===== src/rtl/pll_seq_ctrl.sv =====
// PLL start-up / relock sequencer: power-cycles the PLL per divider request, filters LOCK, retries on timeout.
// Optional build macro PLL_SEQ_CTRL_HARD_RELOCK_EN: loss of lock re-runs the full EN power cycle with a fresh retry budget.
module pll_seq_ctrl #(
  parameter int unsigned DIS_CYCLES    = 4,
  parameter int unsigned LOCK_TIMEOUT  = 1000,
  parameter int unsigned LOCK_FILT     = 8,
  parameter int unsigned MAX_RETRY     = 3,
  parameter logic [7:0]  FBDIV_DEFAULT = 8'd10
) (
  input  logic       rclk,
  input  logic       rst_n,
  input  logic       sw_en,
  input  logic       cfg_valid,
  input  logic [7:0] cfg_fbdiv,
  output logic       cfg_ready,
  output logic       pll_en,
  output logic [7:0] pll_fbdiv,
  input  logic       pll_lock,
  output logic       locked,
  output logic       busy,
  output logic       err,
  output logic [3:0] retry_cnt,
  output logic       lol_seen
);
  localparam int DIS_W  = $clog2(DIS_CYCLES + 1);
  localparam int FILT_W = $clog2(LOCK_FILT + 1);
  localparam int TMO_W  = $clog2(LOCK_TIMEOUT + 1);

  localparam logic [DIS_W-1:0]  DIS_LAST  = DIS_W'(DIS_CYCLES - 1);
  localparam logic [DIS_W-1:0]  DIS_SAT   = DIS_W'(DIS_CYCLES);
  localparam logic [FILT_W-1:0] FILT_LAST = FILT_W'(LOCK_FILT - 1);
  localparam logic [FILT_W-1:0] FILT_SAT  = FILT_W'(LOCK_FILT);
  localparam logic [TMO_W-1:0]  TMO_LAST  = TMO_W'(LOCK_TIMEOUT - 1);
  localparam logic [TMO_W-1:0]  TMO_SAT   = TMO_W'(LOCK_TIMEOUT);
  localparam logic [3:0]        RETRY_MAX = 4'(MAX_RETRY);

  typedef enum logic [2:0] {
    S_OFF     = 3'd0,
    S_DISABLE = 3'd1,
    S_WAIT    = 3'd2,
    S_LOCKED  = 3'd3,
    S_FAIL    = 3'd4
  } state_t;

  state_t             state_q, state_d;
  logic [1:0]         sync_q;
  logic [DIS_W-1:0]   dis_cnt_q, dis_cnt_d;
  logic [FILT_W-1:0]  filt_cnt_q, filt_cnt_d;
  logic [TMO_W-1:0]   tmo_cnt_q, tmo_cnt_d;
  logic [7:0]         fbdiv_q, fbdiv_d;
  logic [3:0]         retry_q, retry_d;
  logic               lol_q, lol_d;
  logic               en_q, en_d;
  logic               locked_q, locked_d;
  logic               busy_q, busy_d;
  logic               err_q, err_d;
  logic               lock_s, hs, lock_hit, tmo_hit;

  assign lock_s    = sync_q[1];
  assign cfg_ready = rst_n & sw_en & (state_q inside {S_OFF, S_LOCKED, S_FAIL});
  assign hs        = cfg_valid & cfg_ready;
  // Hits are taken on the edge where the counter would reach its target.
  assign lock_hit  = lock_s && (filt_cnt_q == FILT_LAST);
  assign tmo_hit   = (tmo_cnt_q == TMO_LAST);

  always_comb begin
    state_d    = state_q;
    fbdiv_d    = fbdiv_q;
    retry_d    = retry_q;
    lol_d      = lol_q;
    dis_cnt_d  = '0;
    filt_cnt_d = '0;
    tmo_cnt_d  = '0;

    if (!sw_en) begin
      state_d = S_OFF;
    end else if (hs) begin
      state_d = S_DISABLE;
      fbdiv_d = cfg_fbdiv;
      retry_d = '0;
      lol_d   = 1'b0;
    end else begin
      case (state_q)
        S_DISABLE: if (dis_cnt_q == DIS_LAST) state_d = S_WAIT;
        S_WAIT: begin
          if (lock_hit) begin
            state_d = S_LOCKED;
          end else if (tmo_hit) begin
            if (retry_q < RETRY_MAX) begin
              retry_d = retry_q + 4'd1;
              state_d = S_DISABLE;
            end else begin
              state_d = S_FAIL;
            end
          end
        end
        S_LOCKED: begin
          if (!lock_s) begin
            lol_d = 1'b1;
`ifdef PLL_SEQ_CTRL_HARD_RELOCK_EN
            state_d = S_DISABLE;
            retry_d = '0;
`else
            state_d = S_WAIT;
`endif
          end
        end
        default: ;
      endcase
    end

    // Counters run only while the state is held; any transition restarts them from zero.
    if (state_d == state_q) begin
      if (state_q == S_DISABLE) begin
        dis_cnt_d = (dis_cnt_q == DIS_SAT) ? dis_cnt_q : dis_cnt_q + DIS_W'(1);
      end
      if (state_q == S_WAIT) begin
        if (lock_s) filt_cnt_d = (filt_cnt_q == FILT_SAT) ? filt_cnt_q : filt_cnt_q + FILT_W'(1);
        tmo_cnt_d = (tmo_cnt_q == TMO_SAT) ? tmo_cnt_q : tmo_cnt_q + TMO_W'(1);
      end
    end

    en_d     = (state_d == S_WAIT) || (state_d == S_LOCKED);
    locked_d = (state_d == S_LOCKED);
    busy_d   = (state_d == S_DISABLE) || (state_d == S_WAIT);
    err_d    = (state_d == S_FAIL);
  end

  always_ff @(posedge rclk) begin
    if (!rst_n) begin
      state_q    <= S_OFF;
      sync_q     <= '0;
      dis_cnt_q  <= '0;
      filt_cnt_q <= '0;
      tmo_cnt_q  <= '0;
      fbdiv_q    <= FBDIV_DEFAULT;
      retry_q    <= '0;
      lol_q      <= 1'b0;
      en_q       <= 1'b0;
      locked_q   <= 1'b0;
      busy_q     <= 1'b0;
      err_q      <= 1'b0;
    end else begin
      state_q    <= state_d;
      sync_q     <= {sync_q[0], pll_lock};
      dis_cnt_q  <= dis_cnt_d;
      filt_cnt_q <= filt_cnt_d;
      tmo_cnt_q  <= tmo_cnt_d;
      fbdiv_q    <= fbdiv_d;
      retry_q    <= retry_d;
      lol_q      <= lol_d;
      en_q       <= en_d;
      locked_q   <= locked_d;
      busy_q     <= busy_d;
      err_q      <= err_d;
    end
  end

  assign pll_en    = en_q;
  assign pll_fbdiv = fbdiv_q;
  assign locked    = locked_q;
  assign busy      = busy_q;
  assign err       = err_q;
  assign retry_cnt = retry_q;
  assign lol_seen  = lol_q;

endmodule


===== config.mk =====
export PLATFORM = ihp-sg13g2
export DESIGN_NAME = pll_seq_ctrl
export DESIGN_NICKNAME = d
export VERILOG_FILES = /design/src/rtl/pll_seq_ctrl.sv
export SDC_FILE = /design/constraint.sdc
export NUM_CORES = 1
export LEC_CHECK = 0
export ABC_AREA = 1
export BUFFER_PORTS_ARGS = -buffer_cell sg13g2_buf_2
export CORE_MARGIN = 25
export CORE_UTILIZATION = 50
export DETAILED_ROUTE_END_ITERATION = 12
export PLACE_DENSITY_LB_ADDON = 0.1
export SYNTH_ARGS = -nofsm -noshare
export SYNTH_HDL_FRONTEND = slang
export SYNTH_SLANG_ARGS = --single-unit

===== constraint.sdc =====
create_clock -name rclk -period 3.02 [get_ports rclk]
set_input_delay 0.151 -clock rclk [delete_from_list [all_inputs] [get_ports rclk]]
set_output_delay 0.151 -clock rclk [all_outputs]
set_load 0.01 [all_outputs]

**Word-level counts from Yosys, hierarchy flattened**

Cells that the tools add are included.

- Flip-flop bits (word level): 39
- Output and inout bits: 18
- Word-level logic and storage cells: 68

- Add/sub/neg operators: 4
- Magnitude comparators: 1
- Eq/ne operators: 17
- Mux-type cells: 16
- Bitwise logic cells: 3
- Reductions and logical operators: 15

Operators with widths:

| cell | count |
|---|---|
| $mux 3 | 7 |
| $eq 10x10->1 const B | 2 |
| $mux 4 | 5 |
| $eq 3x2->1 const B | 5 |
| $add 10x1->10 const B | 1 |
| $eq 3x3->1 const B | 3 |
| $pmux 3 s3 | 1 |
| $reduce_and 3->1 | 3 |
| $add 4x1->4 const B | 2 |
| $reduce_bool 2->1 | 4 |
| $eq 3x1->1 const B | 2 |
| $reduce_and 5->1 | 1 |
| $eq 4x3->1 const B | 1 |
| $eq 4x4->1 const B | 1 |
| $lt 4x2->1 const B | 1 |
| $reduce_and 4->1 | 1 |
| $add 3x1->3 const B | 1 |
| $and 1x1->1 | 3 |
| $eq 3x3->1 | 1 |
| $logic_not 3->1 | 1 |
| $mux 1 | 3 |
| $reduce_bool 3->1 | 1 |
| $logic_or 1x1->1 | 2 |
| $ne 2x1->1 const B | 1 |
| other kinds (3) | 3 |

**Logic depth before layout (Yosys ltp)**

Gate-level depths: netlist of run 1.

- Word-level depth: 9
- Gate-level depth with buffers: 14

**Worst setup path before layout of run 1**

OpenSTA, ideal clock, no wires.

- Kind: register to register
- Start point: reg state_q[1]
- End point: reg filt_cnt_q[0]
- Setup time: 126 ps
- Arrival: 1,147 ps
- Slack: 1,747 ps
- Stages on the path, launching flop included: 15
- Path buffers: 2
- Clock period less this slack: 1,273 ps
- Path through: dfrbpq_1 > inv_2 > nand2_2 > nand2_2 > nand3_1 > buf_4 > nand2_2 > inv_2 > nand2_2 > nand2_2 > nand2_2 > nor2_2 > nand3_1 > buf_4 > nor3_2

- Word-level cells in the longest chain between the ends: 8

RTL lines:

| item | line | RTL |
|---|---|---|
| start, declared | 45 | `state_t state_q, state_d;` |
| start signal, assigned | 144 | `state_q <= state_d;` |
| $eq 3x2->1 (tied with other cells) | 60, 83 |  |
| $reduce_bool 3->1 | 60 | `assign cfg_ready = rst_n & sw_en & (state_q inside {S_OFF, S_LOCKED, S_FAIL});` |
| $and 1x1->1 | 60 |  |
| $and 1x1->1 | 61 | `assign hs = cfg_valid & cfg_ready;` |
| $mux 3 | 77 | `end else if (hs) begin` |
| $mux 3 | 75 | `if (!sw_en) begin` |
| $eq 3x3->1 | 113 | `if (state_d == state_q) begin` |
| $reduce_and 4->1 (no source line) * | n/a |  |
| end signal, assigned | 147 | `filt_cnt_q <= filt_cnt_d;` |
| end, declared | 48 | `logic [FILT_W-1:0] filt_cnt_q, filt_cnt_d;` |

Every way passes the cells marked *; elsewhere a longest branch is shown, timed or not.
A chain may end at the register's enable or synchronous reset.

**Worst setup path in the final report of run 1**

- Start point: reg state_q[1]
- End point: reg tmo_cnt_q[0]

- Word-level cells in the longest chain between the ends: 8

RTL lines:

| item | line | RTL |
|---|---|---|
| $eq 3x2->1 (tied with other cells) | 60, 83 |  |
| $reduce_bool 3->1 | 60 |  |
| $and 1x1->1 | 60 |  |
| $and 1x1->1 | 61 |  |
| $mux 3 | 77 |  |
| $mux 3 | 75 |  |
| $eq 3x3->1 | 113 |  |
| $reduce_and 3->1 (no source line) * | n/a |  |
| end signal, assigned | 148 | `tmo_cnt_q <= tmo_cnt_d;` |
| end, declared | 49 | `logic [TMO_W-1:0] tmo_cnt_q, tmo_cnt_d;` |

Marks and branches as above.

==> results of run 1 <==
## cell families (layout without fill, tap and decap cells)
logic type	after synthesis	in the layout
flops	39	39
simple gates	102	102
other cells	1	39
buf+inv	43	84
xor+xnor	3	3
compound gates	33	33
## layout make-up
cell class                      count  area, um^2
Clock buffer                        9         131
Fill cell                         349        2440
Timing Repair Buffer               35         308
Multi-Input combinational cell    138        1300
Tie cell                           39         283
Inverter                           39         218
Sequential cell                    39        1910
Clock inverter                      1        5.44
## layout by cell type, fill, tap and decap left out, drive strengths merged
cell type   n
nor2b       4
dfrbpq     39
a21oi      21
nand3      12
tiehi      39
nor4        1
nand3b      2
o21ai      12
nor2       27
nand2b      1
nor3       15
xnor2       3
nand4       1
buf        44
nand2      34
inv        40
and2        5
## where the power goes
part / internal, mW / switching (mW)
Clock: 0.110 / 0.113
Sequential: 0.703 / 0.00245
Combinational: 0.0137 / 0.0237
Total: 0.827 / 0.139
## routing by layer
layer | part of all wire [%] | vias to the layer above | track usage [%]
Metal1 | - | 851 | -
Metal5 | 0 | - | 0
Metal3 | 47 | 15 | 7.74
Metal4 | 1.1 | 0 | 0
Metal2 | 52 | 604 | 10.8
## registers in the layout (all words and copies together), names as in the netlist, 2 cells and up
signal,cells
state_q,3
tmo_cnt_q,10
sync_q,2
retry_cnt,4
pll_fbdiv,8
filt_cnt_q,4
dis_cnt_q,3
## worst max-delay path, cell delays in order, from the launching register on
cell and delay, ns:
dfrbpq_1 0.26, nand3_1 0.15, nand2_2 0.05, nand3_1 0.17, nand2_2 0.09, inv_2 0.05
nand2_2 0.03, nor3_1 0.04, nor2_2 0.08, nand3_1 0.30, buf_1 0.25, nor3_1 0.11
## final timing paths
path                   to  cells past startpoint        from
max          tmo_cnt_q[0]                     11  state_q[1]
max reg2reg  tmo_cnt_q[0]                     11  state_q[1]
min             sync_q[0]                      3    pll_lock
min reg2reg     sync_q[1]                      2   sync_q[0]
## through the flow
| step | hold slack (ns) | std cells | cell area, um^2 |
|---|---|---|---|
| 6_report | 0.0833 | 300 | 4150 |
| 5_1_grt | 0.0726 | 300 | 4150 |
| 4_1_cts | 0.0722 | 300 | 4150 |
| 3_5_place_dp | 0.252 | 290 | 4020 |
| 3_3_place_gp | 0.247 | 290 | 4020 |
| 2_1_floorplan | 0.234 | 259 | 3770 |
==> metrics, run 1 <==
status finished, final reports clean; Syn Area/Cell 15.8 um^2; # Taps 0; routability congestion estimate 0.499; Starting Density 53.0%; top post-synthesis cells by area dfrbpq_1, inv_1, nand2_1; maximum VDD drop 0.00333 V; CTS Hold Bufs 0; area grow syn2layout 18.9%; final wirelength 5430 um; post-layout min period 1.74 ns; Setup TNS 0 ns; first-pass iteration count of the detailed router 4; Min-Delay Path Class in -> reg; CTS resizes 0; first-pass GRT wire length 8780 um; FF+latch count, synth 39; Metal4 Routed Length 58 um; clock latency on the worst-skew pair 0.23 ns; GR Util All Layers 4.56%; largest family of logic cells by synthesized area simple AND/OR/NAND/NOR gates; Syn Std Cell Area 3490 um^2; Reg2Reg Setup Slack 1.28 ns; Setup crit start kind flip-flop; complex-gate fraction of the synthesized area 8.88%; Final setup viols 0; hpwl dp 4410 um; Setup CP Type reg -> reg; XOR/XNOR Fraction of Synth Area 1.25%; H-tree Lvls 3; post-synth cell types 24; Clock Sinks 39; grt total ovfl 0; simple logic cell fraction of the synthesized area 27.1%; Core Region 6590 um^2; worst endpoint data arrival time 1.82 ns; number of top-level pins 31; Yosys top cell area share 54.7%; Synth Flop Type dfrbpq_1; Tcrit/Tclk final 57.5%; drt drc 0; Die Span Y 134 um; Die X 134 um; CTS buffer count 9; CP endpoint kind flip-flop; fraction of layout cells with a size suffix above 1 22.7%; LEAKAGE 169 nW; TritonCTS clock tree built; final worst slack 1.28 ns; PD cells 233 nW/um^2; Max Clk Rate 576 MHz; initial antenna violation count 0; max-fanout violation count 0; Critical Path Fanout Max 8; IO Port Bufs 30; Hold Vio Cnt, Final 0; DRT iter0 DRCs 36; fin util 63.0%; clk slew on worst S/H paths 0.04 ns; Rows 21; pin count of the biggest net entering global routing 9; Root Buffer buf_4; final net count 314; Design Power 0.966 mW; Metal3 wire len 2570 um; Synth area leader dfrbpq_1; routed via count 1470; worst slack, placed 1.28 ns; WL Metal2 2810 um; worst clock skew 0.00684 ns; Max Root-Sink Buffers 2; YS warnings 1; post-synthesis cell count 221; Vias per Instance 4.90; multiplexer share of the synthesized area 0%; Max Cap Violations 0; worst-margin pin slew 0.331 ns; Post-CTS Setup Bufs 0; Routed Antenna Nets 0; Slew Viols, Final 0; Slew headroom 86.8%; top post-synthesis cells by count dfrbpq_1, inv_1, nand2_1; vias in the first global route 1523; die area 17800 um^2; sequential share of the synthesized area 54.7%; setup repair after global routing missed its margin false; top-count cell post-synth dfrbpq_1; # diodes 0; CP required 3.11 ns; Avg WL per Cell 18.1 um
(Power assumes the default switching activity.)
==> inputs of run 2 (changes only) <==
- clock period: 3.02 -> 1.65 ns (I/O delays scaled with it)
==> metrics, run 2 (synthesis results as in run 1) <==
CTS buffer count 9; worst-margin pin slew 0.199 ns; clock latency on the worst-skew pair 0.22 ns; most frequent cells in the layout dfrbpq_1, tiehi, inv_1; Setup CP Type reg -> reg; Slew Viols, Final 0; Core Region 6590 um^2; Metal4 Routed Length 67 um; Setup TNS 0 ns; area grow syn2layout 19.6%; Reg2Reg Setup Slack 0.16 ns; Slew headroom 92.1%; routability congestion estimate 0.505; Post-CTS Setup Bufs 0; hpwl dp 4440 um; grt total ovfl 0; # Taps 0; fraction of layout cells with a size suffix above 1 22.8%; number of top-level pins 31; PD cells 423 nW/um^2; Max Cap Violations 0; IO Port Bufs 30; drt drc 0; H-tree Lvls 3; max-fanout violation count 0; Tcrit/Tclk final 90.4%; WHS 0.0651 ns; worst endpoint data arrival time 1.58 ns; Die Span Y 134 um; clock power share 22.9%; GR Util All Layers 4.47%; Max Root-Sink Buffers 2; clk slew on worst S/H paths 0.04 ns; vias in the first global route 1520; Starting Density 53.0%; CP required 1.74 ns; Hold Vio Cnt, Final 0; combinational power share 4.0%; setup repair after global routing missed its margin false; maximum VDD drop 0.00812 V; NetSw 0.252 mW; Max Clk Rate 671 MHz; hold depth 3; Routed Antenna Nets 0; Setup crit start kind flip-flop; Int Power 1.51 mW; LEAKAGE 164 nW; Placed Cells incl. Taps 291; Rows 21; cell area after layout 4180 um^2; Root Buffer buf_4; Largest register FFs 10; pin count of the biggest net entering global routing 9; Reg2Reg Depth 11; routed via count 1485; CP endpoint kind flip-flop; worst clock skew 0.00462 ns; Vias per Instance 4.92; Die X 134 um; Metal3 wire len 2500 um; switching portion of total power 14.3%; TritonCTS clock tree built; WL Metal2 2960 um; status finished, final reports clean; initial antenna violation count 0; Final setup viols 0; power share of the sequential group 73.1%; Biggest register tmo_cnt_q; first-pass iteration count of the detailed router 4; Layout fillers 365; area taken by multi-input logic gates 1300 um^2; Min-Delay Path Class in -> reg; # diodes 0; Critical Path Fanout Max 6; final std cells w/o fill 302; Clock Sinks 39; final net count 316; post-layout min period 1.49 ns; DRT iter0 DRCs 55; Reg area 1910 um^2; DP Area 4030 um^2; Avg WL per Cell 18.3 um; die area 17800 um^2; first-pass GRT wire length 8680 um; final wirelength 5520 um
[run 2: cell types whose count changed in the layout (fill, tap and decap cells not counted)]
cell / previous run / this run
dlygate4sd3_1: 0 / 1
buf_2: 30 / 31
[run 2: power by group through the flow]
stage | sequential [mW] | clock [mW] | combinational, mW
5_1_grt | 1.29 | 0.457 | 0.0795
6_report | 1.29 | 0.404 | 0.0708
3_3_place_gp | 1.31 | 0 | 0.0673
4_1_cts | 1.29 | 0.416 | 0.0700
2_1_floorplan | 1.31 | 0 | 0.0406
3_5_place_dp | 1.31 | 0 | 0.0684
[run 2: final timing paths]
check / startpoint / to
max: state_q[1] / filt_cnt_q[3]
min: cfg_fbdiv[5] / pll_fbdiv[5]
max reg2reg: state_q[1] / filt_cnt_q[3]
min reg2reg: sync_q[0] / sync_q[1]
[run 2: through the flow]
| step | utilization (%) | worst slack [ns] | total power, mW |
|---|---|---|---|
| finish | 63.4 | 0.159 | 1.77 |
| global route | 63.4 | 0.0157 | 1.83 |
| CTS | 63.4 | 0.113 | 1.78 |
| detailed placement | 61.1 | 0.134 | 1.38 |
| global placement | 61.1 | 0.146 | 1.37 |
| floorplan | - | 0.377 | 1.35 |
[run 2: worst max-delay path, cell delays in order, from the launching register on]
cell and delay [ns]:
dfrbpq_1 0.26, nand3_1 0.15, nand2_2 0.05, nand3_1 0.18, nand2_2 0.11, inv_2 0.05, nand2_2 0.03, nor3_1 0.04
nor2_2 0.08, nand3_1 0.14, buf_1 0.17, nor3_1 0.09
[run 2: layout make-up]
type / instances / share of cell area [%]
multi-input combinational: 138 / 31.1
clock inverter: 1 / 0.130
inverter: 39 / 5.21
tie: 39 / 6.77
clock buffer: 9 / 3.13
sequential: 39 / 45.7
timing repair buffer: 37 / 7.99
[run 2: timing repair]
action	in CTS	in global routing
endpoints found under the hold margin	1	0
endpoints found under the setup margin	0	4
hold buffers	1	0
resized for setup	0	1
[run 2: metal layers]
metal	global-route usage, %	part of all wire, %
Metal5	0	0
Metal4	0	1.2
Metal3	7.08	45
Metal2	11.3	54
==> inputs of run 3 (changes only) <==
- CTS_BUF_LIST: not set -> sg13g2_buf_4 sg13g2_buf_8 sg13g2_buf_16
- SKIP_CTS_REPAIR_TIMING: not set -> 1
==> metrics, run 3 (synthesis results as in run 1) <==
TritonCTS clock tree built; Crit Reg-Reg Endpoint filt_cnt_q[3]; Max Cap Violations 0; maximum VDD drop 0.00812 V; Setup crit start kind flip-flop; hold endpoint pll_fbdiv[5]; CP endpoint kind flip-flop; final std cells w/o fill 302; worst-margin pin slew 0.196 ns; Largest register FFs 10; hold depth 3; initial antenna violation count 0; vias in the first global route 1507; post-layout min period 1.49 ns; number of top-level pins 31; max-fanout violation count 0; Clock Sinks 39; final wirelength 5500 um; first-pass iteration count of the detailed router 4; hpwl dp 4440 um; Reg2Reg Depth 11; Setup TNS 0 ns; LEAKAGE 164 nW; # Taps 0; area grow syn2layout 19.6%; Tcrit/Tclk final 90.3%; Die Span Y 134 um; DP Area 4030 um^2; Starting Density 53.0%; Routed Antenna Nets 0; Biggest register tmo_cnt_q; status finished, final reports clean; final net count 316; grt total ovfl 0; final worst slack 0.159 ns; routability congestion estimate 0.505; Slew Viols, Final 0; setup repair after global routing missed its margin false; Critical Path Fanout Max 6; Hold Vio Cnt, Final 0; die area 17800 um^2; GR Util All Layers 4.44%; Reg2Reg Setup Slack 0.16 ns; pin count of the biggest net entering global routing 9; Root Buffer buf_4; Min-Delay Path Class in -> reg; most frequent cells in the layout dfrbpq_1, tiehi, inv_1; Design Power 1.77 mW; Core Region 6590 um^2; Max Root-Sink Buffers 2; Vias per Instance 4.90; fraction of layout cells with a size suffix above 1 22.8%; Placed Cells incl. Taps 291; Avg WL per Cell 18.2 um; CTS buffer count 9; clk slew on worst S/H paths 0.04 ns; PD cells 422 nW/um^2; Die X 134 um; # diodes 0; worst slack, placed 0.134 ns; Final setup viols 0; fin util 63.4%; DRT iter0 DRCs 47; worst endpoint data arrival time 1.58 ns; cell area after layout 4180 um^2; worst clock skew 0.00359 ns; R2R Path Start state_q[1]; CP required 1.74 ns; drt drc 0; Setup CP Type reg -> reg; first-pass GRT wire length 8620 um; IO Port Bufs 30; routed via count 1479; Max Clk Rate 671 MHz; H-tree Lvls 3; Rows 21; WHS 0.0623 ns; clock latency on the worst-skew pair 0.22 ns; hold_sp cfg_fbdiv[5]; Slew headroom 92.2%
-- run 3: cell counts in the layout (fill, tap and decap cells not counted) --
No cell type changed its count.
-- run 3: worst max path at each step --
stage	from	endpoint	slack [ns]	cells after the start
detailed placement	state_q[1]	tmo_cnt_q[1]	0.13	11
floorplan	state_q[1]	filt_cnt_q[0]	0.38	14
CTS	state_q[1]	tmo_cnt_q[1]	0.11	11
finish	state_q[1]	filt_cnt_q[3]	0.16	11
global placement	state_q[1]	tmo_cnt_q[1]	0.15	11
global route	state_q[1]	filt_cnt_q[3]	0.02	11
-- run 3: worst max-delay path, cell delays in order, from the launching register on --
cell,delay (ns)
dfrbpq_1,0.26
nand3_1,0.15
nand2_2,0.05
nand3_1,0.18
nand2_2,0.11
inv_2,0.05
nand2_2,0.03
nor3_1,0.04
nor2_2,0.08
nand3_1,0.14
buf_1,0.17
nor3_1,0.09
-- run 3: power by group --
part / internal (mW) / switching [mW] / total, mW
clock network: 0.201 / 0.202 / 0.404
registers: 1.29 / 0.00456 / 1.29
logic: 0.0263 / 0.0443 / 0.0707
total: 1.51 / 0.251 / 1.77
-- run 3: final cells by class --
class | instances | area [um^2]
clock inverter | 1 | 5.44
timing repair buffer | 37 | 334
sequential | 39 | 1910
clock buffer | 9 | 131
tie | 39 | 283
inverter | 39 | 218
multi-input combinational | 138 | 1300
fill | 365 | 2410
-- run 3: per-layer routing --
| metal | vias to the layer above | global-route usage [%] | part of all wire, % | wire length (um) |
|---|---|---|---|---|
| Metal5 | - | 0 | 0 | 0 |
| Metal4 | 0 | 0 | 1.4 | 79 |
| Metal3 | 18 | 7.06 | 45 | 2480 |
| Metal2 | 605 | 11.2 | 53 | 2940 |
| Metal1 | 856 | - | - | - |
